## src/rtl/fetch_pkg.sv

```systemverilog
// Shared definitions for the instruction fetch slice.
//   PC_W            program-counter / ROM address width
//   INSTR_W         instruction word width
//   DEF_STACK_DEPTH default return-stack depth (power of two)
//   fsm_state_t     fetch controller state encoding
package fetch_pkg;

  localparam int unsigned PC_W            = 11;
  localparam int unsigned INSTR_W         = 14;
  localparam int unsigned DEF_STACK_DEPTH = 8;

  typedef enum logic [0:0] {
    BOOT = 1'b0,
    RUN  = 1'b1
  } fsm_state_t;

endpackage

```

## src/rtl/fetch_controller_if.sv

```systemverilog
// Bus bundle between the fetch controller, its program ROM and the
// execute stage.
//   rom_addr/rom_data             combinational program-memory port
//   stall/jump/call/ret/skip      flow-control requests from execute
//   target                        jump/call destination
//   ir/ir_valid/ir_pc             fetched instruction and its address
//   stk_ovf/stk_unf               sticky return-stack error flags
// modport master: the fetch controller; modport slave: its environment.
interface fetch_controller_if;
  import fetch_pkg::*;

  logic [PC_W-1:0]    rom_addr;
  logic [INSTR_W-1:0] rom_data;
  logic               stall;
  logic               jump;
  logic               call;
  logic               ret;
  logic               skip;
  logic [PC_W-1:0]    target;
  logic [INSTR_W-1:0] ir;
  logic               ir_valid;
  logic [PC_W-1:0]    ir_pc;
  logic               stk_ovf;
  logic               stk_unf;

  modport master (
    output rom_addr, ir, ir_valid, ir_pc, stk_ovf, stk_unf,
    input  rom_data, stall, jump, call, ret, skip, target
  );

  modport slave (
    input  rom_addr, ir, ir_valid, ir_pc, stk_ovf, stk_unf,
    output rom_data, stall, jump, call, ret, skip, target
  );

endinterface

```

## src/rtl/return_stack.sv

```systemverilog
// Circular return-address stack.
//   clk, rst_n  clock / async active-low reset (storage itself is not reset)
//   push        write push_addr at sp, advance sp
//   pop         retreat sp; top presents the entry being popped
//   push_addr   return address to store
//   top         entry at sp-1 (combinational)
//   ovf, unf    sticky overflow / underflow flags, cleared only by reset
// push and pop must not be asserted together.
module return_stack
  import fetch_pkg::*;
#(
  parameter int unsigned DEPTH = DEF_STACK_DEPTH
) (
  input  logic            clk,
  input  logic            rst_n,
  input  logic            push,
  input  logic            pop,
  input  logic [PC_W-1:0] push_addr,
  output logic [PC_W-1:0] top,
  output logic            ovf,
  output logic            unf
);

  localparam int unsigned PTR_W = (DEPTH > 1) ? $clog2(DEPTH) : 1;
  localparam logic [PTR_W:0] FULL = (PTR_W + 1)'(DEPTH);

  logic [PC_W-1:0]  mem [DEPTH];
  logic [PTR_W-1:0] sp;
  logic [PTR_W-1:0] sp_dec;
  logic [PTR_W:0]   count;

  // DEPTH is a power of two, so the pointer wraps by natural overflow.
  assign sp_dec = sp - 1'b1;
  assign top    = mem[sp_dec];

  always_ff @(posedge clk) begin
    if (push) begin
      mem[sp] <= push_addr;
    end
  end

  // Occupancy saturates at DEPTH on overflow and at zero on underflow; the
  // pointer keeps moving so the oldest entry is overwritten / re-read.
  always_ff @(posedge clk or negedge rst_n) begin
    if (!rst_n) begin
      sp    <= '0;
      count <= '0;
      ovf   <= 1'b0;
      unf   <= 1'b0;
    end else if (push) begin
      sp <= sp + 1'b1;
      if (count == FULL) begin
        ovf <= 1'b1;
      end else begin
        count <= count + 1'b1;
      end
    end else if (pop) begin
      sp <= sp_dec;
      if (count == '0) begin
        unf <= 1'b1;
      end else begin
        count <= count - 1'b1;
      end
    end
  end

endmodule

```

## src/rtl/fetch_controller.sv

```systemverilog
// Instruction fetch controller: owns the PC, the instruction register and
// the BOOT/RUN sequencer; return addresses live in return_stack.
//   clk, rst_n  clock / async active-low reset
//   bus         fetch_controller_if.master (ROM port, flow control, IR out)
// Redirect priority when not stalled: ret > call > jump > skip. Every
// redirect or skip turns the word fetched in that cycle into a bubble.
module fetch_controller
  import fetch_pkg::*;
#(
  parameter logic [PC_W-1:0] RESET_VECTOR = 11'h000,
  parameter int unsigned     STACK_DEPTH  = DEF_STACK_DEPTH
) (
  input logic                clk,
  input logic                rst_n,
  fetch_controller_if.master bus
);

  fsm_state_t      state;
  logic [PC_W-1:0] pc;
  logic [PC_W-1:0] pc_inc;
  logic [PC_W-1:0] pc_next;
  logic [PC_W-1:0] ret_addr;
  logic            fetch_en;
  logic            do_ret;
  logic            do_call;
  logic            do_jump;
  logic            do_skip;

  assign bus.rom_addr = pc;
  assign pc_inc       = pc + 1'b1;

  assign fetch_en = (state == RUN) && !bus.stall;
  assign do_ret   = fetch_en && bus.ret;
  assign do_call  = fetch_en && bus.call && !bus.ret;
  assign do_jump  = fetch_en && bus.jump && !bus.ret && !bus.call;
  assign do_skip  = fetch_en && bus.skip && !bus.ret && !bus.call && !bus.jump;

  always_comb begin
    pc_next = pc_inc;
    if (do_ret) begin
      pc_next = ret_addr;
    end else if (do_call || do_jump) begin
      pc_next = bus.target;
    end
  end

  return_stack #(
    .DEPTH(STACK_DEPTH)
  ) u_stack (
    .clk      (clk),
    .rst_n    (rst_n),
    .push     (do_call),
    .pop      (do_ret),
    .push_addr(pc),
    .top      (ret_addr),
    .ovf      (bus.stk_ovf),
    .unf      (bus.stk_unf)
  );

  always_ff @(posedge clk or negedge rst_n) begin
    if (!rst_n) begin
      state        <= BOOT;
      pc           <= RESET_VECTOR;
      bus.ir       <= '0;
      bus.ir_pc    <= '0;
      bus.ir_valid <= 1'b0;
    end else begin
      case (state)
        BOOT: state <= RUN;
        RUN: begin
          if (fetch_en) begin
            bus.ir       <= bus.rom_data;
            bus.ir_pc    <= pc;
            bus.ir_valid <= !(do_ret || do_call || do_jump || do_skip);
            pc           <= pc_next;
          end
        end
        default: state <= BOOT;
      endcase
    end
  end

endmodule

```

## src/flat_wrapper.sv

```systemverilog
// flat-port wrapper written by rule: the top's interface ports become plain ports
module fetch_controller_flat import fetch_pkg::*;
#(
  parameter logic [PC_W-1:0] RESET_VECTOR = 11'h000,
  parameter int unsigned     STACK_DEPTH  = DEF_STACK_DEPTH
)
  (clk, rst_n, bus_rom_addr, bus_ir, bus_ir_valid, bus_ir_pc, bus_stk_ovf, bus_stk_unf, bus_rom_data, bus_stall, bus_jump, bus_call, bus_ret, bus_skip, bus_target);
  fetch_controller_if bus_i ();
  input logic clk;
  input logic rst_n;
  output wire logic [$bits(bus_i.rom_addr)-1:0] bus_rom_addr;
  output wire logic [$bits(bus_i.ir)-1:0] bus_ir;
  output wire logic [$bits(bus_i.ir_valid)-1:0] bus_ir_valid;
  output wire logic [$bits(bus_i.ir_pc)-1:0] bus_ir_pc;
  output wire logic [$bits(bus_i.stk_ovf)-1:0] bus_stk_ovf;
  output wire logic [$bits(bus_i.stk_unf)-1:0] bus_stk_unf;
  input wire logic [$bits(bus_i.rom_data)-1:0] bus_rom_data;
  input wire logic [$bits(bus_i.stall)-1:0] bus_stall;
  input wire logic [$bits(bus_i.jump)-1:0] bus_jump;
  input wire logic [$bits(bus_i.call)-1:0] bus_call;
  input wire logic [$bits(bus_i.ret)-1:0] bus_ret;
  input wire logic [$bits(bus_i.skip)-1:0] bus_skip;
  input wire logic [$bits(bus_i.target)-1:0] bus_target;
  assign bus_rom_addr = bus_i.rom_addr;
  assign bus_ir = bus_i.ir;
  assign bus_ir_valid = bus_i.ir_valid;
  assign bus_ir_pc = bus_i.ir_pc;
  assign bus_stk_ovf = bus_i.stk_ovf;
  assign bus_stk_unf = bus_i.stk_unf;
  assign bus_i.rom_data = bus_rom_data;
  assign bus_i.stall = bus_stall;
  assign bus_i.jump = bus_jump;
  assign bus_i.call = bus_call;
  assign bus_i.ret = bus_ret;
  assign bus_i.skip = bus_skip;
  assign bus_i.target = bus_target;
  fetch_controller #(.RESET_VECTOR(RESET_VECTOR), .STACK_DEPTH(STACK_DEPTH)) u_core (.clk(clk), .rst_n(rst_n), .bus(bus_i));
endmodule
```

## config.mk

```make
export PLATFORM = asap7
export DESIGN_NAME = fetch_controller_flat
export DESIGN_NICKNAME = d
export VERILOG_FILES = /design/src/rtl/fetch_pkg.sv /design/src/rtl/fetch_controller_if.sv /design/src/rtl/return_stack.sv /design/src/rtl/fetch_controller.sv /design/src/flat_wrapper.sv
export SDC_FILE = /design/constraint.sdc
export NUM_CORES = 1
export LEC_CHECK = 0
export BUFFER_PORTS_ARGS = -buffer_cell BUFx4_ASAP7_75t_R
export CORE_MARGIN = 3
export CORE_UTILIZATION = 40
export CORNER = WC
export CTS_CLUSTER_DIAMETER = 5
export DETAILED_ROUTE_END_ITERATION = 16
export PLACE_DENSITY = 0.68
export SYNTH_ARGS = -nofsm -noshare
export SYNTH_HDL_FRONTEND = slang
export SYNTH_SLANG_ARGS = --single-unit
export TNS_END_PERCENT = 1
```

## constraint.sdc

```tcl
# times in ps, capacitances in fF
create_clock -name clk -period 700 [get_ports clk]
set_input_delay 35 -clock clk [delete_from_list [all_inputs] [get_ports clk]]
set_output_delay 35 -clock clk [all_outputs]
set_load 1 [all_outputs]
```

After elaboration in Yosys (flattened, before gate mapping)

Memory sizes are Yosys's and may differ from the RTL's.
Cells that the tools add are included.

Flip-flop bits (word level): 47
Memory bits (writable): 88
Output and inout port bits: 39
Logic and storage cells: 55
Memories kept: 1

Add/subtract/negate cells: 5
Equality and inequality tests: 3
Multiplexer cells: 10
Bitwise gates (word level): 1
Reduce and logical (&&, ||, !) cells: 26

Memory list:

| name               | depth | width | rd ports | clocked after Yosys merged registers in | wr ports | line               | source |
|---|---|---|---|---|---|---|---|
| u_core.u_stack.mem | 8     | 11    | 1        | 0                                       | 1        | return_stack.sv:27 | `logic [PC_W-1:0] mem [DEPTH];` |

Operator list:

| operator              | number |
|---|---|
| $mux 11               | 2 |
| $mux 4                | 4 |
| $add 11x1->11 const B | 1 |
| $logic_and 1x1->1     | 11 |
| $mux 3                | 2 |
| $reduce_and 3->1      | 2 |
| $logic_not 1->1       | 5 |
| $add 4x1->4 const B   | 1 |
| $eq 4x4->1 const B    | 1 |
| $logic_not 4->1       | 1 |
| $logic_or 1x1->1      | 4 |
| $reduce_and 2->1      | 2 |
| $sub 4x1->4 const B   | 1 |
| $add 3x1->3 const B   | 1 |
| $sub 3x1->3 const B   | 1 |
| $mux 1                | 2 |
| $ne 2x1->1 const B    | 1 |
| $ne 2x2->1 const B    | 1 |
| $reduce_bool 2->1     | 1 |
| $not 1->1             | 1 |

Longest topological paths before layout

Gate-level depths: netlist of the first run.

Depth after elaboration: 8
Depth in mapped cells: 8
Gate-level depth less buffers: 7

By module

From an unflattened synthesis of the first run, not the netlist that was laid out.

Cell total of the unflattened synthesis: 734
Area, all modules: 97.803 µm²

Modules (own cells, without submodules):

| module           | instances | cells an instance | area each (µm²) | sequential area each (µm²) |
|---|---|---|---|---|
| return_stack     | 1         | 513               | 67.316          | 29.073 |
| fetch_controller | 1         | 221               | 30.487          | 14.405 |

Least setup slack after synthesis of the first run

OpenSTA, ideal clock, no wires.

Path kind: register -> register
From: register u_core.state
To: memory u_core.u_stack.mem[4][5]
Setup time: 29.0 ps
Arrival: 408.0 ps
Required time: 671.0 ps
Setup slack: 263.0 ps
Cell stages (with the launch flop): 8
Buffers on the path: 1
Cells stage by stage: DFFASRHQNx1 > NOR3x2 > AND2x4 > INVx2 > OR4x1 > BUFx2 > NAND2x1 > OA21x2

Longest elaborated chain between the ends: 5

RTL lines:

| what                           | line                   | source |
|---|---|---|
| from (decl)                    | fetch_controller.sv:18 | `fsm_state_t state;` |
| from (signal assigned)         | fetch_controller.sv:62 | `state <= BOOT;` |
| from (signal assigned)         | fetch_controller.sv:69 | `BOOT: state <= RUN;` |
| from (signal assigned)         | fetch_controller.sv:78 | `default: state <= BOOT;` |
| $logic_and 1x1->1              | fetch_controller.sv:32 | `assign fetch_en = (state == RUN) && !bus.stall;` |
| $logic_and 1x1->1 (2 in a row) | fetch_controller.sv:34 | `assign do_call = fetch_en && bus.call && !bus.ret;` |
| $mux 1                         | return_stack.sv:37     | `if (push) begin` |
| $mux 1 (not written as such)   | return_stack.sv:38     | `mem[sp] <= push_addr;` |
| to (decl)                      | return_stack.sv:27     |  |

Every way passes these cells.

Final worst setup path of the first run

From: register u_core.u_stack.sp[1]
To: register u_core.pc[3] (netlist: u_core.bus.rom_addr[3])

Longest elaborated chain between the ends: 3

RTL lines:

| what                   | line                   | source |
|---|---|---|
| from (decl)            | return_stack.sv:28     | `logic [PTR_W-1:0] sp;` |
| from (signal assigned) | return_stack.sv:51     | `sp <= sp + 1'b1;` |
| from (signal assigned) | return_stack.sv:58     | `sp <= sp_dec;` |
| $sub 3x1->3            | return_stack.sv:33     | `assign sp_dec = sp - 1'b1;` |
| $mem_v2 8x11           | --                     |  |
| $mux 11                | fetch_controller.sv:40 | `if (do_ret) begin` |
| to (signal assigned)   | fetch_controller.sv:75 | `pc <= pc_next;` |
| to (decl)              | fetch_controller.sv:19 | `logic [PC_W-1:0] pc;` |

Every way passes these cells.
A chain may end at the register's enable or synchronous reset.

==> flow_metrics.env, run 1 <==
export IMPL_tns_ps=0
export IMPL_grt_max_degree=82
export IMPL_yosys_warnings=1
export IMPL_report_final_slew_viol_count=0
export IMPL_routed_wl_mm=2.127
export IMPL_busiest_layer="M2"
export IMPL_synth_most_common_cell="NAND2x1"
export IMPL_start_util_pct=40.97
export IMPL_gp_congestion=0.5502
export IMPL_synthArstFlopShare_pct=34.81
export IMPL_multi_input_area_um2=43.99
export IMPL_hold_depth=4
export IMPL_yosys_top_cells_area="DFFHQNx1 (27%), DFFASRHQNx1 (19%), NAND2x1 (12%), OA21x2 (12%), AO21x1 (4.8%)"
export IMPL_p_leak_uw=1.247
export IMPL_grt_m4_usage_pct=2.222
export IMPL_crit_path_max_fanout=81
export IMPL_drive_gt1_share_pct=40.66
export IMPL_finalHoldViolCount=0
export IMPL_m2_length_um=939
export IMPL_vias=6653
export IMPL_fmax_ghz=1.927
export IMPL_n_antenna_cell=0
export IMPL_dr_wl_m3_um=877
export IMPL_pwr_density_cell_nw_per_um2=8349
export IMPL_rr_endpoint="u_core.bus.rom_addr[3]"
export IMPL_ant_nets=0
export IMPL_crit_chain="BUFx6f, AND2x2, XNOR2x1, OR3x1, OA211x2, AO221x1, BUFx2"
export IMPL_reg2reg_from="u_core.u_stack.sp[1]"
export IMPL_synth_common_cells="NAND2x1 (129), OA21x2 (108), INVx1 (89), DFFHQNx1 (88), AO21x1 (52)"
export IMPL_htree_levels=4
export IMPL_seq_power_share_pct=38.2
export IMPL_critPathLaunchType="register"
export IMPL_path_delay_family="simple AND/OR/NAND/NOR gates"
export IMPL_worst_slew_pin_slew_ps=222.2
export IMPL_clock_skew_ps=8.402
export IMPL_fillers=1128
export IMPL_ctsRootBufferMaster="BUFx4"
export IMPL_cts_tree="built"
export IMPL_dieArea_um2=459.6
export IMPL_synth_cell_types=31
export IMPL_critPathKind="reg -> reg"
export IMPL_io_pins=71
export IMPL_status="finished clean"
export IMPL_rsz0062_at_grt="no"
export IMPL_synth_top_area_share_pct=26.92
export IMPL_min_period_ps=518.9
export IMPL_setup_violations=0
export IMPL_ys_ff_latch=135
export IMPL_wl_m4_um=256
export IMPL_p_clk_share_pct=20.3
export IMPL_worstPathRequired_ps=812
export IMPL_slowest_stage="DFFASRHQNx1"
export IMPL_die_y_um=21.44
export IMPL_seq_area_frac_synth_pct=45.60
export IMPL_portBuffers=70
export IMPL_clock_latency_ps=124
export IMPL_grt_pass1_vias=5599
export IMPL_gr_total_overflow=0
export IMPL_synth_top_area_cell="DFFHQNx1"
export IMPL_placedCellCount=906
export IMPL_power_switching_uw=308.8
export IMPL_vdd_ir_drop_max_v=0.002441
export IMPL_cap_violations=0
export IMPL_stdcell_count=985
export IMPL_relSlewSlack_pct=30.56
export IMPL_seq_area_um2=43.48
export IMPL_internal_power_uw=643.5
export IMPL_num_rows=56
export IMPL_use_m3_pct=8.963
export IMPL_grt_use_m2_pct=14.34
export IMPL_avgSynthCellArea_um2=0.1333
export IMPL_critPathCaptureType="register"
export IMPL_nets=893
export IMPL_fp_dieW_um=21.44
export IMPL_drc_errors=0
export IMPL_p_sw_share_pct=32.39
export IMPL_r2r_cells=7
export IMPL_worst_path_buf_inv=2
export IMPL_hold_start="bus_rom_data[6]"
export IMPL_cts_clk_slew_worst_paths_ps=23
export IMPL_period_share_pct=74.13
export IMPL_worstHoldEndpoint="u_core.bus.ir[6]"
export IMPL_clock_path_buffers=2
export IMPL_syn_inst=715
export IMPL_via_per_inst=6.754
export IMPL_core_um2=232.7
export IMPL_crit_path_max_incr_delay_ps=100
export IMPL_hpwl_mm=1.493
export IMPL_numCtsBuffers=17
export IMPL_routedWlPerCell_um=2.159
export IMPL_area_delta_synth_final_pct=19.80
export IMPL_cts_sinks=135
export IMPL_critical_path_arrival_ps=631
export IMPL_grt_pass1_wl_mm=3.199
export IMPL_p_comb_share_pct=41.5
export IMPL_worstHoldPathType="in -> reg"
export IMPL_ff2ff_setup_slack_ps=181
export IMPL_drt_pass1_iterations=4
export IMPL_drtIter0Drc=171
export IMPL_syn_area_um2=95.34
export IMPL_grt_usage_pct=5.458
export IMPL_synth_ff_type="DFFHQNx1"
-- cell usage in the layout, fill, tap and decap left out, types with 18 or more instances in the layout --
cell | Yosys | routed
AND2x2 | 21 | 21
AO21x1 | 52 | 52
BUFx10 | 0 | 18
BUFx2 | 40 | 55
BUFx4 | 0 | 71
DFFASRHQNx1 | 47 | 47
DFFHQNx1 | 88 | 88
INVx1 | 89 | 90
NAND2x1 | 129 | 129
OA211x2 | 36 | 36
OA21x2 | 108 | 108
TIEHIx1 | 1 | 48
-- layout make-up --
cell class / count / share of cell area, %
tap: 112 / 2.859
clock buffer: 21 / 4.072
inverter: 91 / 3.510
tie: 48 / 1.838
sequential: 135 / 38.06
multi-input combinational: 439 / 38.51
clock inverter: 11 / 1.047
timing repair buffer: 128 / 10.10
-- tightest hold or removal path, stage by stage --
cell,delay [ps]
BUFx2,23
BUFx4,37
AND2x2,30
AO21x1,27
-- metal layers --
metal / part of all wire [%] / vias up
M1: - / 2595
M2: 44 / 3659
M3: 41 / 359
M4: 12 / 38
M5: 2.6 / 2
M6: 0 / 0
M7: 0 / -
-- repair_timing --
item                      in CTS  in global routing
setup buffers                  0                  0
hold buffers                  35                 12
hold endpoints to repair      74                 12
-- power groups by stage --
stage          Sequential, uW  Clock [uW]  Combinational, uW
4_1_cts                   364         195                396
5_1_grt                   369         202                417
3_3_place_gp              369           0                390
3_5_place_dp              369           0                391
2_1_floorplan             353           0                341
6_report                  364         194                395
-- how the worst max path moves through the flow --
stage / from / endpoint / slack, ps / cells after the start
after floorplan: u_core.state / u_core.u_stack.mem[4][5] / 263 / 7
after global placement: u_core.state / u_core.u_stack.mem[6][10] / 213 / 7
after detailed placement: u_core.u_stack.sp[1] / u_core.bus.rom_addr[10] / 204 / 6
after CTS: u_core.u_stack.sp[1] / u_core.bus.rom_addr[3] / 173 / 7
after global routing: u_core.u_stack.sp[1] / u_core.bus.rom_addr[3] / 166 / 7
final: u_core.u_stack.sp[1] / u_core.bus.rom_addr[3] / 181 / 7
-- stage by stage --
stage                     setup WS, ps  hold slack, ps  utilization [%]  instance area, um^2  power [uW]
after floorplan                  263.0           6.752                -                97.39       694.8
after global placement           213.2           78.61            45.07                104.9       758.8
after detailed placement         204.1           78.94            45.07                104.9       759.8
after CTS                        173.4          0.6659            48.71                113.3       955.8
after global routing             166.1         0.03800            49.09                114.2       988.4
final                            181.1           6.301            49.09                114.2       953.6
-- registers in the layout (all words and copies together), names as in the netlist --
register	cells
u_core.bus.rom_addr	11
u_core.u_stack.unf	1
u_core.bus.ir_valid	1
u_core.u_stack.sp	3
u_core.bus.ir	14
u_core.u_stack.count	4
u_core.state	1
u_core.bus.ir_pc	11
u_core.u_stack.mem	88
u_core.u_stack.ovf	1
-- logic make-up after synthesis --
| family | count (synthesis) | share of synthesized area [%] |
|---|---|---|
| adders and majority gates | 1 | 0.2141 |
| and+or+nand+nor | 198 | 18.61 |
| DFF | 135 | 45.60 |
| other | 1 | 0.04588 |
| buffers and inverters | 140 | 8.212 |
| xor gates and xnor gates | 14 | 2.416 |
| AOI/OAI and AO/OA | 226 | 24.90 |
No activity file was read; power rests on OpenSTA's default activity.
==> run 2, diff against run 1 <==
- ABC_AREA: default -> 1
- PLACE_DENSITY: 0.68 -> 0.7
- clock period: 700 -> 420 ps (I/O delays scaled with it)
==> run 2 against run 1 <==
First-iteration DRC count fell by 23%. Total power rose by 63%. Sequential power rose by 55%. Die area rose by 1.8%. Synthesized cell count fell by 0.56%. Flip-flop and latch count did not move. Worst setup slack got worse by 170 ps. Routed wire length rose by 4.7%. Critical endpoint is now u_core.bus.rom_addr[7].
==> flow_metrics.env, run 2 <==
export IMPL_status="finished clean"
export IMPL_gr_total_overflow=0
export IMPL_synth_top_area_share_pct=26.26
export IMPL_min_period_ps=410.9
export IMPL_num_rows=56
export IMPL_seq_area_um2=43.48
export IMPL_critPathCaptureType="register"
export IMPL_reg_top3="u_core.u_stack.mem x88, u_core.bus.ir x14"
export IMPL_grt_max_degree=52
export IMPL_yosys_top_cells_area="DFFHQNx1 (26%), DFFASRHQNx1 (18%), NOR2x1 (8.4%), OAI21x1 (7.5%), AO21x1 (5.8%)"
export IMPL_portBuffers=70
export IMPL_cts_sinks=135
export IMPL_mostFrequentLayoutCell="BUFx2"
export IMPL_drc_errors=0
export IMPL_clock_path_buffers=2
export IMPL_report_final_slew_viol_count=0
export IMPL_setup_violations=0
export IMPL_clock_latency_ps=124
export IMPL_worstHoldPathType="in -> async"
export IMPL_vdd_ir_drop_max_v=0.004537
export IMPL_placedCellCount=946
export IMPL_area_delta_synth_final_pct=24.93
export IMPL_multi_input_area_um2=45.34
export IMPL_dieArea_um2=467.8
export IMPL_grt_pass1_wl_mm=3.413
export IMPL_synth_top_area_cell="DFFHQNx1"
export IMPL_fp_dieW_um=21.63
export IMPL_core_um2=235.1
export IMPL_ys_ff_latch=135
export IMPL_finalHoldViolCount=0
export IMPL_syn_inst=711
export IMPL_synth_most_common_cell="INVx1"
export IMPL_seq_area_frac_synth_pct=44.49
export IMPL_n_antenna_cell=0
export IMPL_largest_reg_flops=88
export IMPL_yosys_warnings=1
export IMPL_ant_nets=0
export IMPL_cts_tree="built"
export IMPL_dpl_cell_area_um2=110.7
export IMPL_routedWlPerCell_um=2.100
export IMPL_crit_path_max_fanout=5
export IMPL_drt_pass1_iterations=4
export IMPL_grt_use_m2_pct=13.21
export IMPL_start_util_pct=41.56
export IMPL_stdcell_count=1060
export IMPL_fillers=1159
export IMPL_critPathLaunchType="register"
export IMPL_cap_violations=0
export IMPL_relSlewSlack_pct=47.04
export IMPL_period_share_pct=97.82
export IMPL_gp_congestion=0.5438
export IMPL_cts_clk_slew_worst_paths_ps=23
export IMPL_total_power_uw=1559
export IMPL_grt_usage_pct=5.820
export IMPL_tns_ps=0
export IMPL_synth_ff_type="DFFHQNx1"
export IMPL_clock_skew_ps=8.601
export IMPL_routed_wl_mm=2.226
export IMPL_rsz0062_at_grt="yes"
export IMPL_worst_slew_pin_slew_ps=169.5
export IMPL_busiest_layer="M2"
export IMPL_synth_common_cells="INVx1 (105), NOR2x1 (94), DFFHQNx1 (88), AO21x1 (65), OAI21x1 (63)"
export IMPL_largest_register="u_core.u_stack.mem"
export IMPL_ctsRootBufferMaster="BUFx4"
export IMPL_use_m3_pct=11.58
export IMPL_fmax_ghz=2.434
export IMPL_final_area_um2=122.1
export IMPL_grt_pass1_vias=6218
export IMPL_drtIter0Drc=131
export IMPL_nets=968
export IMPL_final_util_pct=51.92
export IMPL_p_leak_uw=1.350
export IMPL_via_per_inst=6.377
export IMPL_htree_levels=4
export IMPL_syn_area_um2=97.72
export IMPL_drive_gt1_share_pct=30.59
export IMPL_slowest_stage="DFFASRHQNx1"
export IMPL_crit_chain="BUFx2, INVx2, NAND2x1, BUFx2, OAI22x1, OA21x2, OAI21x1, NAND2x1"
export IMPL_die_y_um=21.63
export IMPL_layout_common_cells="BUFx2 (107), INVx1 (101), NOR2x1 (94), DFFHQNx1 (88), BUFx4 (71)"
export IMPL_hpwl_mm=1.614
export IMPL_grt_m4_usage_pct=1.743
export IMPL_worstPathRequired_ps=510
export IMPL_crit_path_max_incr_delay_ps=124
export IMPL_critical_path_arrival_ps=500
export IMPL_critPathKind="reg -> reg"
export IMPL_avgSynthCellArea_um2=0.1374
export IMPL_io_pins=71
export IMPL_vias=6760
export IMPL_synth_cell_types=36
export IMPL_synthArstFlopShare_pct=34.81
export IMPL_pwr_density_cell_nw_per_um2=12770
export IMPL_numCtsBuffers=17
==> run 2: path summary, 6_finish.rpt <==
| kind | start | end | cells after the start | slack (ps) |
|---|---|---|---|---|
| setup / recovery | u_core.u_stack.sp[0] | u_core.bus.rom_addr[7] | 8 | 9 |
| hold / removal | rst_n | u_core.bus.ir[3] | 5 | 5 |
| setup reg to reg | u_core.u_stack.sp[0] | u_core.bus.rom_addr[7] | 8 | 9 |
| hold reg to reg | u_core.u_stack.mem[2][0] | u_core.u_stack.mem[2][0] | 1 | 77 |
| max in group asynchronous | rst_n | u_core.u_stack.sp[0] | 5 | 361 |
| min in group clk | bus_call | u_core.u_stack.sp[2] | 6 | 6 |
==> run 2: critical path, delay by kind of cell, from the launching register on <==
kind	cells	cell delay [ps]
DFF	1	124
buffers and inverters	3	122
AOI/OAI and AO/OA	3	82
and+or+nand+nor	2	49
==> run 2: cell families after synthesis <==
kind of cell / after synthesis / synth area share (%)
AO/OA/AOI/OAI: 224 / 26.42
XOR/XNOR: 9 / 1.477
AND/OR/NAND/NOR: 188 / 18.28
other: 1 / 0.04476
adder cells (fa/ha/maj): 1 / 0.2089
flip-flops: 135 / 44.49
buffers and inverters: 153 / 9.072
==> run 2: final cells by class <==
type | count | share of cell area (%)
clock buffers | 22 | 3.392
clock inverters | 10 | 0.6927
repair buffers | 202 | 14.74
flip-flops and latches | 135 | 35.61
inverters | 109 | 4.025
tie cells | 48 | 1.720
well taps | 112 | 2.675
multi-input cells | 422 | 37.14
==> run 2: repair_timing <==
item	in CTS	in global routing
pin swaps	0	0
hold buffers	81	0
gates cloned	0	0
endpoints found under the setup margin	7	18
setup buffers	1	0
endpoints found under the hold margin	73	0
==> run 2: layer usage <==
metal	wire, um	up-vias	part of all wire [%]
M4	227	56	10
M3	1079	348	48
M7	0	-	0
M2	846	3658	38
M6	0	0	0
M1	-	2698	-
M5	73	0	3.3
==> run 2: power breakdown <==
group          total (uW)  switching [uW]  internal [uW]
clock network         290             123            167
logic                 704             382            321
registers             565            74.1            491
==> run 2: through the flow <==
| stage | setup WS [ps] | hold slack, ps |
|---|---|---|
| 2_1_floorplan | 25.66 | -7.248 |
| 3_3_place_gp | 22.45 | 44.81 |
| 3_5_place_dp | 15.64 | 44.93 |
| 4_1_cts | -3.649 | 2.228 |
| 5_1_grt | -6.053 | 2.032 |
| 6_report | 9.141 | 5.182 |
